`src/rtl/exu_longp_pkg.sv`:
```
// Shared types for the EXU long-pipe write-back scheduler: itag sizing,
// source-select encoding and the outstanding-entry record.
package exu_longp_pkg;

  localparam int DATA_W = 32;
  localparam int RIDX_W = 5;

  function automatic int itag_w(input int depth);
    return (depth > 1) ? $clog2(depth) : 1;
  endfunction

  typedef enum logic [1:0] {
    SEL_NONE,
    SEL_LSU,
    SEL_NICE
  } src_sel_e;

  typedef struct packed {
    logic              vld;
    logic              rdwen;
    logic [RIDX_W-1:0] rdidx;
  } oitf_entry_t;

endpackage

```
`src/rtl/exu_oitf_fifo.sv`:
```
// Outstanding-instruction FIFO: pointer/flag state, per-entry rd record,
// full/empty and the RAW/WAW compare against every pending destination.
module exu_oitf_fifo
  import exu_longp_pkg::*;
#(
  parameter int DEPTH  = 2,
  parameter int ITAG_W = itag_w(DEPTH)
) (
  input  logic              clk,
  input  logic              rst,
  input  logic              push,
  input  logic              push_rdwen,
  input  logic [RIDX_W-1:0] push_rdidx,
  input  logic              pop,
  input  logic              rs1en,
  input  logic [RIDX_W-1:0] rs1idx,
  input  logic              rs2en,
  input  logic [RIDX_W-1:0] rs2idx,
  output logic              full,
  output logic              empty,
  output logic [ITAG_W-1:0] wr_itag,
  output logic [ITAG_W-1:0] rd_itag,
  output logic              head_rdwen,
  output logic [RIDX_W-1:0] head_rdidx,
  output logic              dep_raw,
  output logic              dep_waw
);

  // MSB of each pointer is the wrap flag; DEPTH is a power of two so the
  // natural carry out of the index bits toggles it.
  logic [ITAG_W:0]   wr_ptr;
  logic [ITAG_W:0]   rd_ptr;
  logic [ITAG_W-1:0] wr_idx;
  logic [ITAG_W-1:0] rd_idx;
  oitf_entry_t       ent [DEPTH];

  assign wr_idx  = wr_ptr[ITAG_W-1:0];
  assign rd_idx  = rd_ptr[ITAG_W-1:0];
  assign wr_itag = wr_idx;
  assign rd_itag = rd_idx;

  assign full  = (wr_idx == rd_idx) && (wr_ptr[ITAG_W] != rd_ptr[ITAG_W]);
  assign empty = (wr_ptr == rd_ptr);

  assign head_rdwen = ent[rd_idx].rdwen;
  assign head_rdidx = ent[rd_idx].rdidx;

  always_ff @(posedge clk) begin
    if (rst) begin
      wr_ptr <= '0;
      rd_ptr <= '0;
      for (int i = 0; i < DEPTH; i++) begin
        ent[i].vld <= 1'b0;
      end
    end else begin
      if (push) begin
        ent[wr_idx].vld   <= 1'b1;
        ent[wr_idx].rdwen <= push_rdwen;
        ent[wr_idx].rdidx <= push_rdidx;
        wr_ptr            <= wr_ptr + {{ITAG_W{1'b0}}, 1'b1};
      end
      if (pop) begin
        ent[rd_idx].vld <= 1'b0;
        rd_ptr          <= rd_ptr + {{ITAG_W{1'b0}}, 1'b1};
      end
    end
  end

  // x0 is deliberately compared like any other register.
  always_comb begin
    dep_raw = 1'b0;
    dep_waw = 1'b0;
    for (int i = 0; i < DEPTH; i++) begin
      if (ent[i].vld && ent[i].rdwen) begin
        if ((rs1en && (ent[i].rdidx == rs1idx)) ||
            (rs2en && (ent[i].rdidx == rs2idx))) begin
          dep_raw = 1'b1;
        end
        if (push_rdwen && (ent[i].rdidx == push_rdidx)) begin
          dep_waw = 1'b1;
        end
      end
    end
  end

endmodule

```
`src/rtl/exu_longp_wbck_sched.sv`:
```
// Long-pipe write-back scheduler: in-order retire of LSU/NICE results and
// arbitration of the single regfile write port against the ALU.
module exu_longp_wbck_sched
  import exu_longp_pkg::*;
#(
  parameter int DEPTH  = 2,
  parameter int ITAG_W = itag_w(DEPTH)
) (
  input  logic              clk,
  input  logic              rst,
  input  logic              disp_valid,
  output logic              disp_ready,
  input  logic              disp_rdwen,
  input  logic [RIDX_W-1:0] disp_rdidx,
  output logic [ITAG_W-1:0] disp_itag,
  input  logic              disp_rs1en,
  input  logic              disp_rs2en,
  input  logic [RIDX_W-1:0] disp_rs1idx,
  input  logic [RIDX_W-1:0] disp_rs2idx,
  output logic              dep_raw,
  output logic              dep_waw,
  output logic              oitf_empty,
  input  logic              lsu_wbck_valid,
  output logic              lsu_wbck_ready,
  input  logic [DATA_W-1:0] lsu_wbck_wdat,
  input  logic [ITAG_W-1:0] lsu_wbck_itag,
  input  logic              lsu_wbck_err,
  input  logic              nice_wbck_valid,
  output logic              nice_wbck_ready,
  input  logic [DATA_W-1:0] nice_wbck_wdat,
  input  logic [ITAG_W-1:0] nice_wbck_itag,
  input  logic              nice_wbck_err,
  input  logic              alu_wbck_valid,
  output logic              alu_wbck_ready,
  input  logic [DATA_W-1:0] alu_wbck_wdat,
  input  logic [RIDX_W-1:0] alu_wbck_rdidx,
  output logic              rf_wen,
  input  logic              rf_ready,
  output logic [DATA_W-1:0] rf_wdat,
  output logic [RIDX_W-1:0] rf_rdidx,
  output logic              excp_valid,
  input  logic              excp_ready,
  output logic [ITAG_W-1:0] excp_itag
);

  logic              full;
  logic              empty;
  logic              disp_fire;
  logic              retire;
  logic [ITAG_W-1:0] head_itag;
  logic              head_rdwen;
  logic [RIDX_W-1:0] head_rdidx;
  src_sel_e          sel;
  logic              lp_act;
  logic [DATA_W-1:0] sel_wdat;
  logic              sel_err;

  // No same-cycle bypass: a retire does not free the slot for this dispatch.
  assign disp_ready = !full;
  assign disp_fire  = disp_valid && !full;
  assign oitf_empty = empty;
  assign excp_itag  = head_itag;

  exu_oitf_fifo #(
    .DEPTH  (DEPTH),
    .ITAG_W (ITAG_W)
  ) u_oitf (
    .clk        (clk),
    .rst        (rst),
    .push       (disp_fire),
    .push_rdwen (disp_rdwen),
    .push_rdidx (disp_rdidx),
    .pop        (retire),
    .rs1en      (disp_rs1en),
    .rs1idx     (disp_rs1idx),
    .rs2en      (disp_rs2en),
    .rs2idx     (disp_rs2idx),
    .full       (full),
    .empty      (empty),
    .wr_itag    (disp_itag),
    .rd_itag    (head_itag),
    .head_rdwen (head_rdwen),
    .head_rdidx (head_rdidx),
    .dep_raw    (dep_raw),
    .dep_waw    (dep_waw)
  );

  // Only a result tagged with the head may proceed; LSU wins a (illegal) tie.
  always_comb begin
    sel = SEL_NONE;
    if (!empty) begin
      if (lsu_wbck_valid && (lsu_wbck_itag == head_itag)) begin
        sel = SEL_LSU;
      end else if (nice_wbck_valid && (nice_wbck_itag == head_itag)) begin
        sel = SEL_NICE;
      end
    end
  end

  assign lp_act = (sel != SEL_NONE);

  always_comb begin
    sel_wdat = lsu_wbck_wdat;
    sel_err  = lsu_wbck_err;
    if (sel == SEL_NICE) begin
      sel_wdat = nice_wbck_wdat;
      sel_err  = nice_wbck_err;
    end
  end

  always_comb begin
    rf_wen         = 1'b0;
    rf_wdat        = alu_wbck_wdat;
    rf_rdidx       = alu_wbck_rdidx;
    excp_valid     = 1'b0;
    retire         = 1'b0;
    alu_wbck_ready = 1'b0;
    if (lp_act) begin
      excp_valid = sel_err;
      rf_wen     = !sel_err && head_rdwen;
      rf_wdat    = sel_wdat;
      rf_rdidx   = head_rdidx;
      if (sel_err) begin
        retire = excp_ready;
      end else if (head_rdwen) begin
        retire = rf_ready;
      end else begin
        retire = 1'b1;
      end
    end else begin
      rf_wen         = alu_wbck_valid;
      alu_wbck_ready = rf_ready;
    end
    // Requests pending across a reset must not see a handshake.
    if (rst) begin
      rf_wen         = 1'b0;
      excp_valid     = 1'b0;
      retire         = 1'b0;
      alu_wbck_ready = 1'b0;
    end
  end

  assign lsu_wbck_ready  = retire && (sel == SEL_LSU);
  assign nice_wbck_ready = retire && (sel == SEL_NICE);

endmodule

```
`config.mk`:
```
export PLATFORM = ihp-sg13g2
export DESIGN_NAME = exu_longp_wbck_sched
export DESIGN_NICKNAME = d
export VERILOG_FILES = /design/src/rtl/exu_longp_pkg.sv /design/src/rtl/exu_oitf_fifo.sv /design/src/rtl/exu_longp_wbck_sched.sv
export SDC_FILE = /design/constraint.sdc
export NUM_CORES = 1
export LEC_CHECK = 0
export BUFFER_PORTS_ARGS = -buffer_cell sg13g2_buf_2
export CAP_MARGIN = 40
export CORE_ASPECT_RATIO = 1.5
export CORE_MARGIN = 20
export CORE_UTILIZATION = 47
export DETAILED_ROUTE_END_ITERATION = 6
export PLACE_DENSITY = 0.94
export SLEW_MARGIN = 30
export SYNTH_ARGS = -nofsm -noshare
export SYNTH_HDL_FRONTEND = slang
export SYNTH_HIERARCHICAL = 1
export SYNTH_SLANG_ARGS = --single-unit
```
`constraint.sdc`:
```
create_clock -name clk -period 2.5 [get_ports clk]
set_input_delay 0.625 -clock clk [delete_from_list [all_inputs] [get_ports clk]]
set_output_delay 0.625 -clock clk [all_outputs]
set_load 0.05 [all_outputs]
```
==> out/metrics.csv, run 1 <==
metric;value;unit
DP Wirelength;12.0;mm
WS Path Type;input pin to output port;
post-synth top area cell;dfrbpq_1;
Max Freq;0.416;GHz
starting density of the core;0.489;
PortBufs;178;
Non-Filler Instances;504;
synth top area cells;dfrbpq_1 (25%), o21ai_1 (14%), xor2_1 (11%);
Power Dens Cells;241;nW/um^2
Worst Tran Pin Value;0.208;ns
Die ar.;17000;um^2
max-cap viol count;0;
Tcrit/Tclk final;0.961;
maximum buffer depth of the clock tree;2;
CTS tree;done;
minimum clock period;2.40;ns
share of layout cells above drive strength 1;0.391;
FILL cells;346;
reg-to-reg setup timing slack;0.76;ns
I/O pin count;179;
Core Util, Final;0.740;
drt initial violations;232;
Setup Buffers After CTS;0;
Die Width;113;um
first drt pass iteration count;4;
post-route cell area;5720;um^2
Final Max Slew Viols;0;
Die H;150;um
Startpoint Class;input pin;
Area growth syn-to-layout;51.2;%
Post-Synthesis Cell Area;3780;um^2
total gr overflow;0;
vias in the first global route;2503;
register area share after synthesis;0.246;
post_cts resized;0;
distinct cell type count after synthesis;27;
outcome;finished, final reports clean;
routability cong.;0.576;
Placed Cells;498;
Total Wirelength;13.5;mm
row count;28;
yosys warns;4;
Slew HR;0.917;
Avg WL per Cell;26.8;um
routed via count;2793;
Avg Vias per Cell;5.54;
Worst setup EP type;output port;
Layout Skew;0.00264;ns
worst-skew pair later-pin latency;0.19;ns
CTS H-tree lvls;2;
Syn Area/Cell;13.1;um^2
RSZ-0062 raised after global routing;false;
clk root buf;buf_4;
hold buffer count at cts;0;
Hold WC Path Type;register to register;
GRT Total Usage;0.105;
crit path DAT;1.78;ns
Layout Nets;636;
core area;7720;um^2
Setup-failing EPs final;0;
CTS Buf Count;5;
FF+latch count, synth;19;
Post-synth top flop;dfrbpq_1;
most frequent cell after synthesis;o21ai_1;
maximum VDD drop;5.06;mV
clock slew at reported path FFs;0.04;ns
first-pass GRT wire length;18.9;mm
# DRC;0;
CP max FO;8;
initial antenna violation count;0;
num tapcells;0;
Sink Count;19;
Critical Path RT;1.88;ns
largest net degree at the start of global routing;9;
Syn Inst Count;288;
# diodes;0;
post-route ant nets;0;
leak pwr;0.175;uW
share of the synthesized area in the top cell type;0.246;
DP Area;5640;um^2
pins over their fanout limit;0;
final hold vios;0;
Synth top cells by count;o21ai_1 (59), nand2b_1 (31), nand2_1 (28), xor2_1 (28), mux2_1 (22);
logic make-up after synthesis:
family                 Yosys count  share of synthesized area
AO/OA/AOI/OAI                   72                      0.180
XOR/XNOR                        36                      0.138
buffers and inverters           30                     0.0658
flip-flops                      19                      0.246
multiplexers                    24                      0.116
other                            1                    0.00192
AND/OR/NAND/NOR                106                      0.252
layout make-up:
cell class	count	area, um^2	area share
Multi-Input combinational cell	238	2600	0.454
Timing Repair Buffer	208	1900	0.332
Sequential cell	19	931	0.163
Tie cell	19	138	0.0241
Inverter	14	76.2	0.0133
Clock buffer	5	72.6	0.0127
Clock inverter	1	5.44	0.000952
flip-flops by register name (all words and copies together) (netlist names), named ones only:
register / count
u_oitf/ent: 14
u_oitf/wr_ptr: 2
u_oitf/rd_ptr: 2
layout by cell type (no fill, tap or decap), drive strengths merged, types with 6 or more instances in the layout:
master    n
buf     213
o21ai    59
nand2b   32
nand2    28
xor2     28
mux2     24
dfrbpq   19
tiehi    19
inv      15
nor2     11
a22oi     9
xnor2     8
nor4      8
and2      6
nor2b     6
nand4     6
final timing paths:
| kind | cells after the start | startpoint | to |
|---|---|---|---|
| max | 11 | lsu_wbck_itag | rf_wdat[18] |
| min | 2 | u_oitf/ent[0][6] | u_oitf/ent[0][6] |
| max reg2reg | 12 | u_oitf/rd_ptr[0] | u_oitf/rd_ptr[1] |
| min reg2reg | 2 | u_oitf/ent[0][6] | u_oitf/ent[0][6] |
worst max-delay path, cell delays in order:
cell	delay [ns]
buf_2	0.07
nand2b_1	0.11
nand3b_1	0.06
nand3b_1	0.12
buf_8	0.12
buf_8	0.07
buf_2	0.10
buf_4	0.10
buf_1	0.11
o21ai_1	0.12
buf_2	0.17
metal layers:
layer   track usage  routed length, um  part of all wire
Metal5            0                  0                 0
Metal4            0                747             0.055
Metal3        0.151               6000              0.44
Metal2        0.284               6780              0.50
stage by stage:
stage	TNS (ns)	total power (uW)	hold WS, ns	setup WS [ns]
after floorplan	-0.0750	992	0.273	-0.0449
after global placement	0	1210	0.295	0.237
after detailed placement	0	1230	0.303	0.0430
after CTS	0	1370	0.321	0.0374
after global routing	0	1440	0.340	0.0227
final	0	1380	0.320	0.0963
power by group:
part / internal [uW] / switching (uW)
Combinational: 291 / 388
Sequential: 490 / 65.0
Clock: 74.7 / 69.8
Total: 856 / 523
Note: power is estimated with default switching activity, not from simulation.
==> inputs of run 2 (changes only) <==
--- a/config.mk
+++ b/config.mk
@@ -11,6 +11,7 @@
 export CORE_MARGIN = 20
 export CORE_UTILIZATION = 47
 export DETAILED_ROUTE_END_ITERATION = 6
+export MAX_ROUTING_LAYER = Metal4
 export PLACE_DENSITY = 0.94
 export SLEW_MARGIN = 30
 export SYNTH_ARGS = -nofsm -noshare
==> run 2 against run 1 <==
  * Global-route usage is 4.1 points higher
  * Sequential power about the same
  * Sequential cell count is the same
  * Hold slack lost 0.0069 ns
  * Routed wire length is 0.23% lower
  * Clock skew increased by 0.00055 ns
  * Largest power group unchanged
==> out/metrics.csv, run 2 (same netlist as run 1, synthesis figures left out) <==
metric;value;unit
commonest cells after routing, fill and taps aside;buf_2 (182), o21ai_1 (59), nand2b_1 (31), nand2_1 (28), xor2_1 (28);
num tapcells;0;
routed via count;2773;
Area growth syn-to-layout;51.2;%
first drt pass iteration count;4;
Slew HR;0.916;
Hold WC Path Type;register to register;
Worst Tran Pin Value;0.211;ns
max-cap viol count;0;
Sink Count;19;
starting density of the core;0.489;
maximum buffer depth of the clock tree;2;
leak pwr;0.175;uW
minimum clock period;2.40;ns
vias in the first global route;2519;
DP Area;5640;um^2
Die Width;113;um
RSZ-0062 raised after global routing;false;
Biggest register;u_oitf/ent;
Setup-failing EPs final;0;
drt initial violations;214;
Max Freq;0.416;GHz
post-route ant nets;0;
GRT Total Usage;0.146;
# DRC;0;
I/O pin count;179;
outcome;finished, final reports clean;
total gr overflow;0;
Die ar.;17000;um^2
FILL cells;346;
Critical Path RT;1.88;ns
WS Path Type;input pin to output port;
largest net degree at the start of global routing;9;
DP Wirelength;12.0;mm
Tcrit/Tclk final;0.962;
Metal3 routed WL;5.95;mm
clock slew at reported path FFs;0.04;ns
row count;28;
final hold vios;0;
Top Layer Used;Metal4;
Worst setup EP type;output port;
Layout Skew;0.00319;ns
register area;931;um^2
commonest non-fill, non-tap cell in the layout;buf_2;
Avg WL per Cell;26.8;um
routability cong.;0.725;
total power;1380;uW
Metal2 WL;6.89;mm
Startpoint Class;input pin;
Setup TNS;0;ns
worst-skew pair later-pin latency;0.19;ns
first-pass GRT wire length;19.0;mm
crit path DAT;1.78;ns
Final Max Slew Viols;0;
CTS tree;done;
PortBufs;178;
Total Wirelength;13.5;mm
Core Util, Final;0.740;
largest registers;u_oitf/ent: 14 flops, u_oitf/rd_ptr: 2 flops, u_oitf/wr_ptr: 2 flops;
clk root buf;buf_4;
share of layout cells above drive strength 1;0.391;
CTS Buf Count;5;
Layout Nets;636;
initial antenna violation count;0;
WL Metal4;652;um
Avg Vias per Cell;5.50;
Setup Buffers After CTS;0;
Die H;150;um
area of the multi-input gates;2600;um^2
core area;7720;um^2
hold buffer count at cts;0;
max FFs per register;14;
CP max FO;8;
Power Dens Cells;241;nW/um^2
CTS H-tree lvls;2;
# diodes;0;
pins over their fanout limit;0;
post-route cell area;5720;um^2
maximum VDD drop;5.06;mV
[run 2: cell counts in the layout (fill, tap and decap cells not counted)]
Identical to the previous run, type by type.
[run 2: stage by stage]
stage	instances	worst slack, ns	hold WS (ns)
after global routing	504	0.0228	0.340
after floorplan	306	-0.0449	0.273
after global placement	497	0.237	0.295
after CTS	504	0.0374	0.321
after detailed placement	498	0.0430	0.303
final	504	0.0961	0.313
[run 2: final timing paths]
path | from | end | slack [ns] | depth (start not counted)
max reg2reg | u_oitf/rd_ptr[0] | u_oitf/rd_ptr[1] | 0.76 | 12
max | lsu_wbck_itag | rf_wdat[18] | 0.1 | 11
min reg2reg | u_oitf/ent[0][6] | u_oitf/ent[0][6] | 0.31 | 2
min | u_oitf/ent[0][6] | u_oitf/ent[0][6] | 0.31 | 2
[run 2: final cells by class]
class / instances / area share
multi-input combinational: 238 / 0.454
timing repair buffer: 208 / 0.332
sequential: 19 / 0.163
tie: 19 / 0.0241
inverter: 14 / 0.0133
clock buffer: 5 / 0.0127
clock inverter: 1 / 0.000952
[run 2: report_power, final]
group,switching [uW],internal [uW]
Sequential,64.3,490
Clock,69.2,74.7
Combinational,388,291
Total,522,856
[run 2: critical path: stages]
cell,delay (ns)
buf_2,0.07
nand2b_1,0.11
nand3b_1,0.06
nand3b_1,0.12
buf_8,0.12
buf_8,0.07
buf_2,0.10
buf_4,0.10
buf_1,0.11
o21ai_1,0.12
buf_2,0.17
[run 2: timing repair]
action	4_1_cts	5_1_grt
resized for setup	0	1
endpoints found under the hold margin	0	0
setup endpoints to repair	0	4
[run 2: routing by layer]
metal | up-vias | global-route usage
Metal5 | - | -
Metal4 | 0 | 0
Metal3 | 111 | 0.151
Metal2 | 1246 | 0.284
Metal1 | 1416 | -
==> inputs of run 3 (changes only) <==
--- a/config.mk
+++ b/config.mk
@@ -11,6 +11,7 @@
 export CORE_MARGIN = 20
 export CORE_UTILIZATION = 47
 export DETAILED_ROUTE_END_ITERATION = 6
+export GPL_TIMING_DRIVEN = 0
 export MAX_ROUTING_LAYER = Metal4
 export PLACE_DENSITY = 0.94
 export SLEW_MARGIN = 30
==> run 3 against run 2 <==
  * Final area up 1.8%
  * Sequential share of layout area down 0.28 points
  * Fmax down 0.87%
  * Die area unchanged
  * First-iteration DRC count up 7.5%
  * Critical path depth unchanged
  * Via count up 1.7%
  * Sequential power about the same
  * Count of clock-buffer cells in the layout unchanged
  * Global-route usage up 0.38 points
  * Setup slack worse by 0.021 ns
  * Critical endpoint is now rf_wdat[25]
  * Largest cell class unchanged
==> out/metrics.csv, run 3 (same netlist as run 1, synthesis figures left out) <==
metric;value;unit
Die ar.;17000;um^2
Crit path max-delay family;buffers and inverters;
minimum clock period;2.42;ns
post-route ant nets;0;
Slew HR;0.912;
RSZ-0062 raised after global routing;false;
WS Path Type;input pin to output port;
Biggest register;u_oitf/ent;
Final WS setup;0.0750;ns
num tapcells;0;
clock slew at reported path FFs;0.04;ns
DP Wirelength;12.2;mm
max-cap viol count;0;
maximum buffer depth of the clock tree;2;
CTS tree;done;
total power;1400;uW
Worst Tran Pin Value;0.222;ns
post-route cell area;5820;um^2
Critical Path RT;1.88;ns
# DRC;0;
pins over their fanout limit;0;
# diodes;0;
Layout Skew;0.00216;ns
routability cong.;0.710;
starting density of the core;0.489;
CP max FO;8;
Placed Cells;499;
dpl ws;-0.260;ns
largest net degree at the start of global routing;9;
largest registers;u_oitf/ent: 14 flops, u_oitf/rd_ptr: 2 flops, u_oitf/wr_ptr: 2 flops;
commonest cells after routing, fill and taps aside;buf_2 (178), o21ai_1 (59), nand2b_1 (31), nand2_1 (28), xor2_1 (28);
first drt pass iteration count;4;
Worst setup EP type;output port;
crit-path cells;buf_2, nand2b_1, a22oi_1, or2_1, buf_8, buf_4, buf_8, buf_2, o21ai_1, o21ai_1, buf_4;
Startpoint Class;input pin;
clk root buf;buf_4;
slowest cell delay on critical path;0.16;ns
leak pwr;0.162;uW
max FFs per register;14;
Area growth syn-to-layout;53.9;%
DP Area;5640;um^2
Sw Ratio;0.380;
slowest cell on the critical path;buf_4;
hold buffer count at cts;0;
Die H;150;um
worst-skew pair later-pin latency;0.19;ns
commonest non-fill, non-tap cell in the layout;buf_2;
Setup-failing EPs final;0;
Die Width;113;um
FILL cells;378;
routed via count;2821;
Max Freq;0.412;GHz
CTS H-tree lvls;2;
initial antenna violation count;0;
Non-Filler Instances;508;
row count;28;
Psw;531;uW
Seq pwr share;0.396;
total gr overflow;0;
Sink Count;19;
maximum VDD drop;2.40;mV
GRT Total Usage;0.149;
share of layout cells above drive strength 1;0.402;
Tcrit/Tclk final;0.970;
core area;7720;um^2
Hold WC Path Type;register to register;
CTS Buf Count;5;
Total Wirelength;14.0;mm
PortBufs;178;
Logic pwr share;0.500;
final hold vios;0;
drt initial violations;230;
worst path bufs/invs;6;
Avg Vias per Cell;5.55;
Final Max Slew Viols;0;
first-pass GRT wire length;19.5;mm
Clock power frac;0.105;
crit path DAT;1.80;ns
Layout Nets;640;
outcome;finished, final reports clean;
vias in the first global route;2600;
Internal Power;866;uW
Power Dens Cells;240;nW/um^2
I/O pin count;179;
Avg WL per Cell;27.6;um
final hold slack;0.307;ns
==> run 3: cell types whose count changed in the layout (fill, tap and decap cells not counted) <==
cell and delta:
buf_4 +11, buf_2 -4, buf_1 -3
==> run 3: layout make-up <==
| type | count | area, um^2 | share of cell area |
|---|---|---|---|
| plain buffers | 16 | 172 | 0.0296 |
| clock buffers | 5 | 72.6 | 0.0125 |
| clock inverters | 1 | 5.44 | 0.000936 |
| inverters | 14 | 76.2 | 0.0131 |
| multi-input cells | 238 | 2600 | 0.446 |
| flip-flops and latches | 19 | 931 | 0.160 |
| tie cells | 19 | 138 | 0.0237 |
| repair buffers | 196 | 1830 | 0.314 |
==> run 3: power groups by stage <==
stage | registers (uW) | clock network, uW | logic [uW]
after floorplan | 543 | 0 | 449
after global placement | 553 | 0 | 641
after detailed placement | 557 | 0 | 671
after CTS | 553 | 148 | 678
after global routing | 559 | 160 | 733
final | 553 | 146 | 698
==> run 3: path summary, 6_finish.rpt <==
| kind | startpoint | to | cells past startpoint | slack [ns] |
|---|---|---|---|---|
| max reg2reg | u_oitf/rd_ptr[0] | u_oitf/rd_ptr[1] | 11 | 0.74 |
| max | lsu_wbck_itag | rf_wdat[25] | 11 | 0.08 |
| min | u_oitf/ent[0][6] | u_oitf/ent[0][6] | 2 | 0.31 |
| min reg2reg | u_oitf/ent[0][6] | u_oitf/ent[0][6] | 2 | 0.31 |
==> run 3: timing repair <==
item | in CTS | in global routing
setup buffers | 2 | 1
gates resized for setup | 6 | 14
endpoints found under the setup margin | 31 | 26
pin swaps | 1 | 1
hold endpoints to repair | 0 | 0
==> run 3: worst register-to-register path: cells and delay by family, from the launching register on <==
kind,cells,stage delay (ns)
and+or+nand+nor,6,0.76
buffers and inverters,2,0.27
xor gates and xnor gates,2,0.25
DFF,1,0.24
AOI/OAI and AO/OA,1,0.13
==> run 3: through the flow <==
| step | TNS, ns | util |
|---|---|---|
| after floorplan | -0.0750 | - |
| after global placement | 0 | 0.716 |
| after detailed placement | -5.15 | 0.730 |
| after CTS | 0 | 0.744 |
| after global routing | 0 | 0.753 |
| final | 0 | 0.753 |
==> run 3: routing by layer <==
layer   vias up  GRT usage  routed length, um
Metal2     1260      0.288               6870
Metal4        0    0.00834               1030
Metal1     1429          -                  -
Metal5        -          -                  0
Metal3      132      0.151               6120
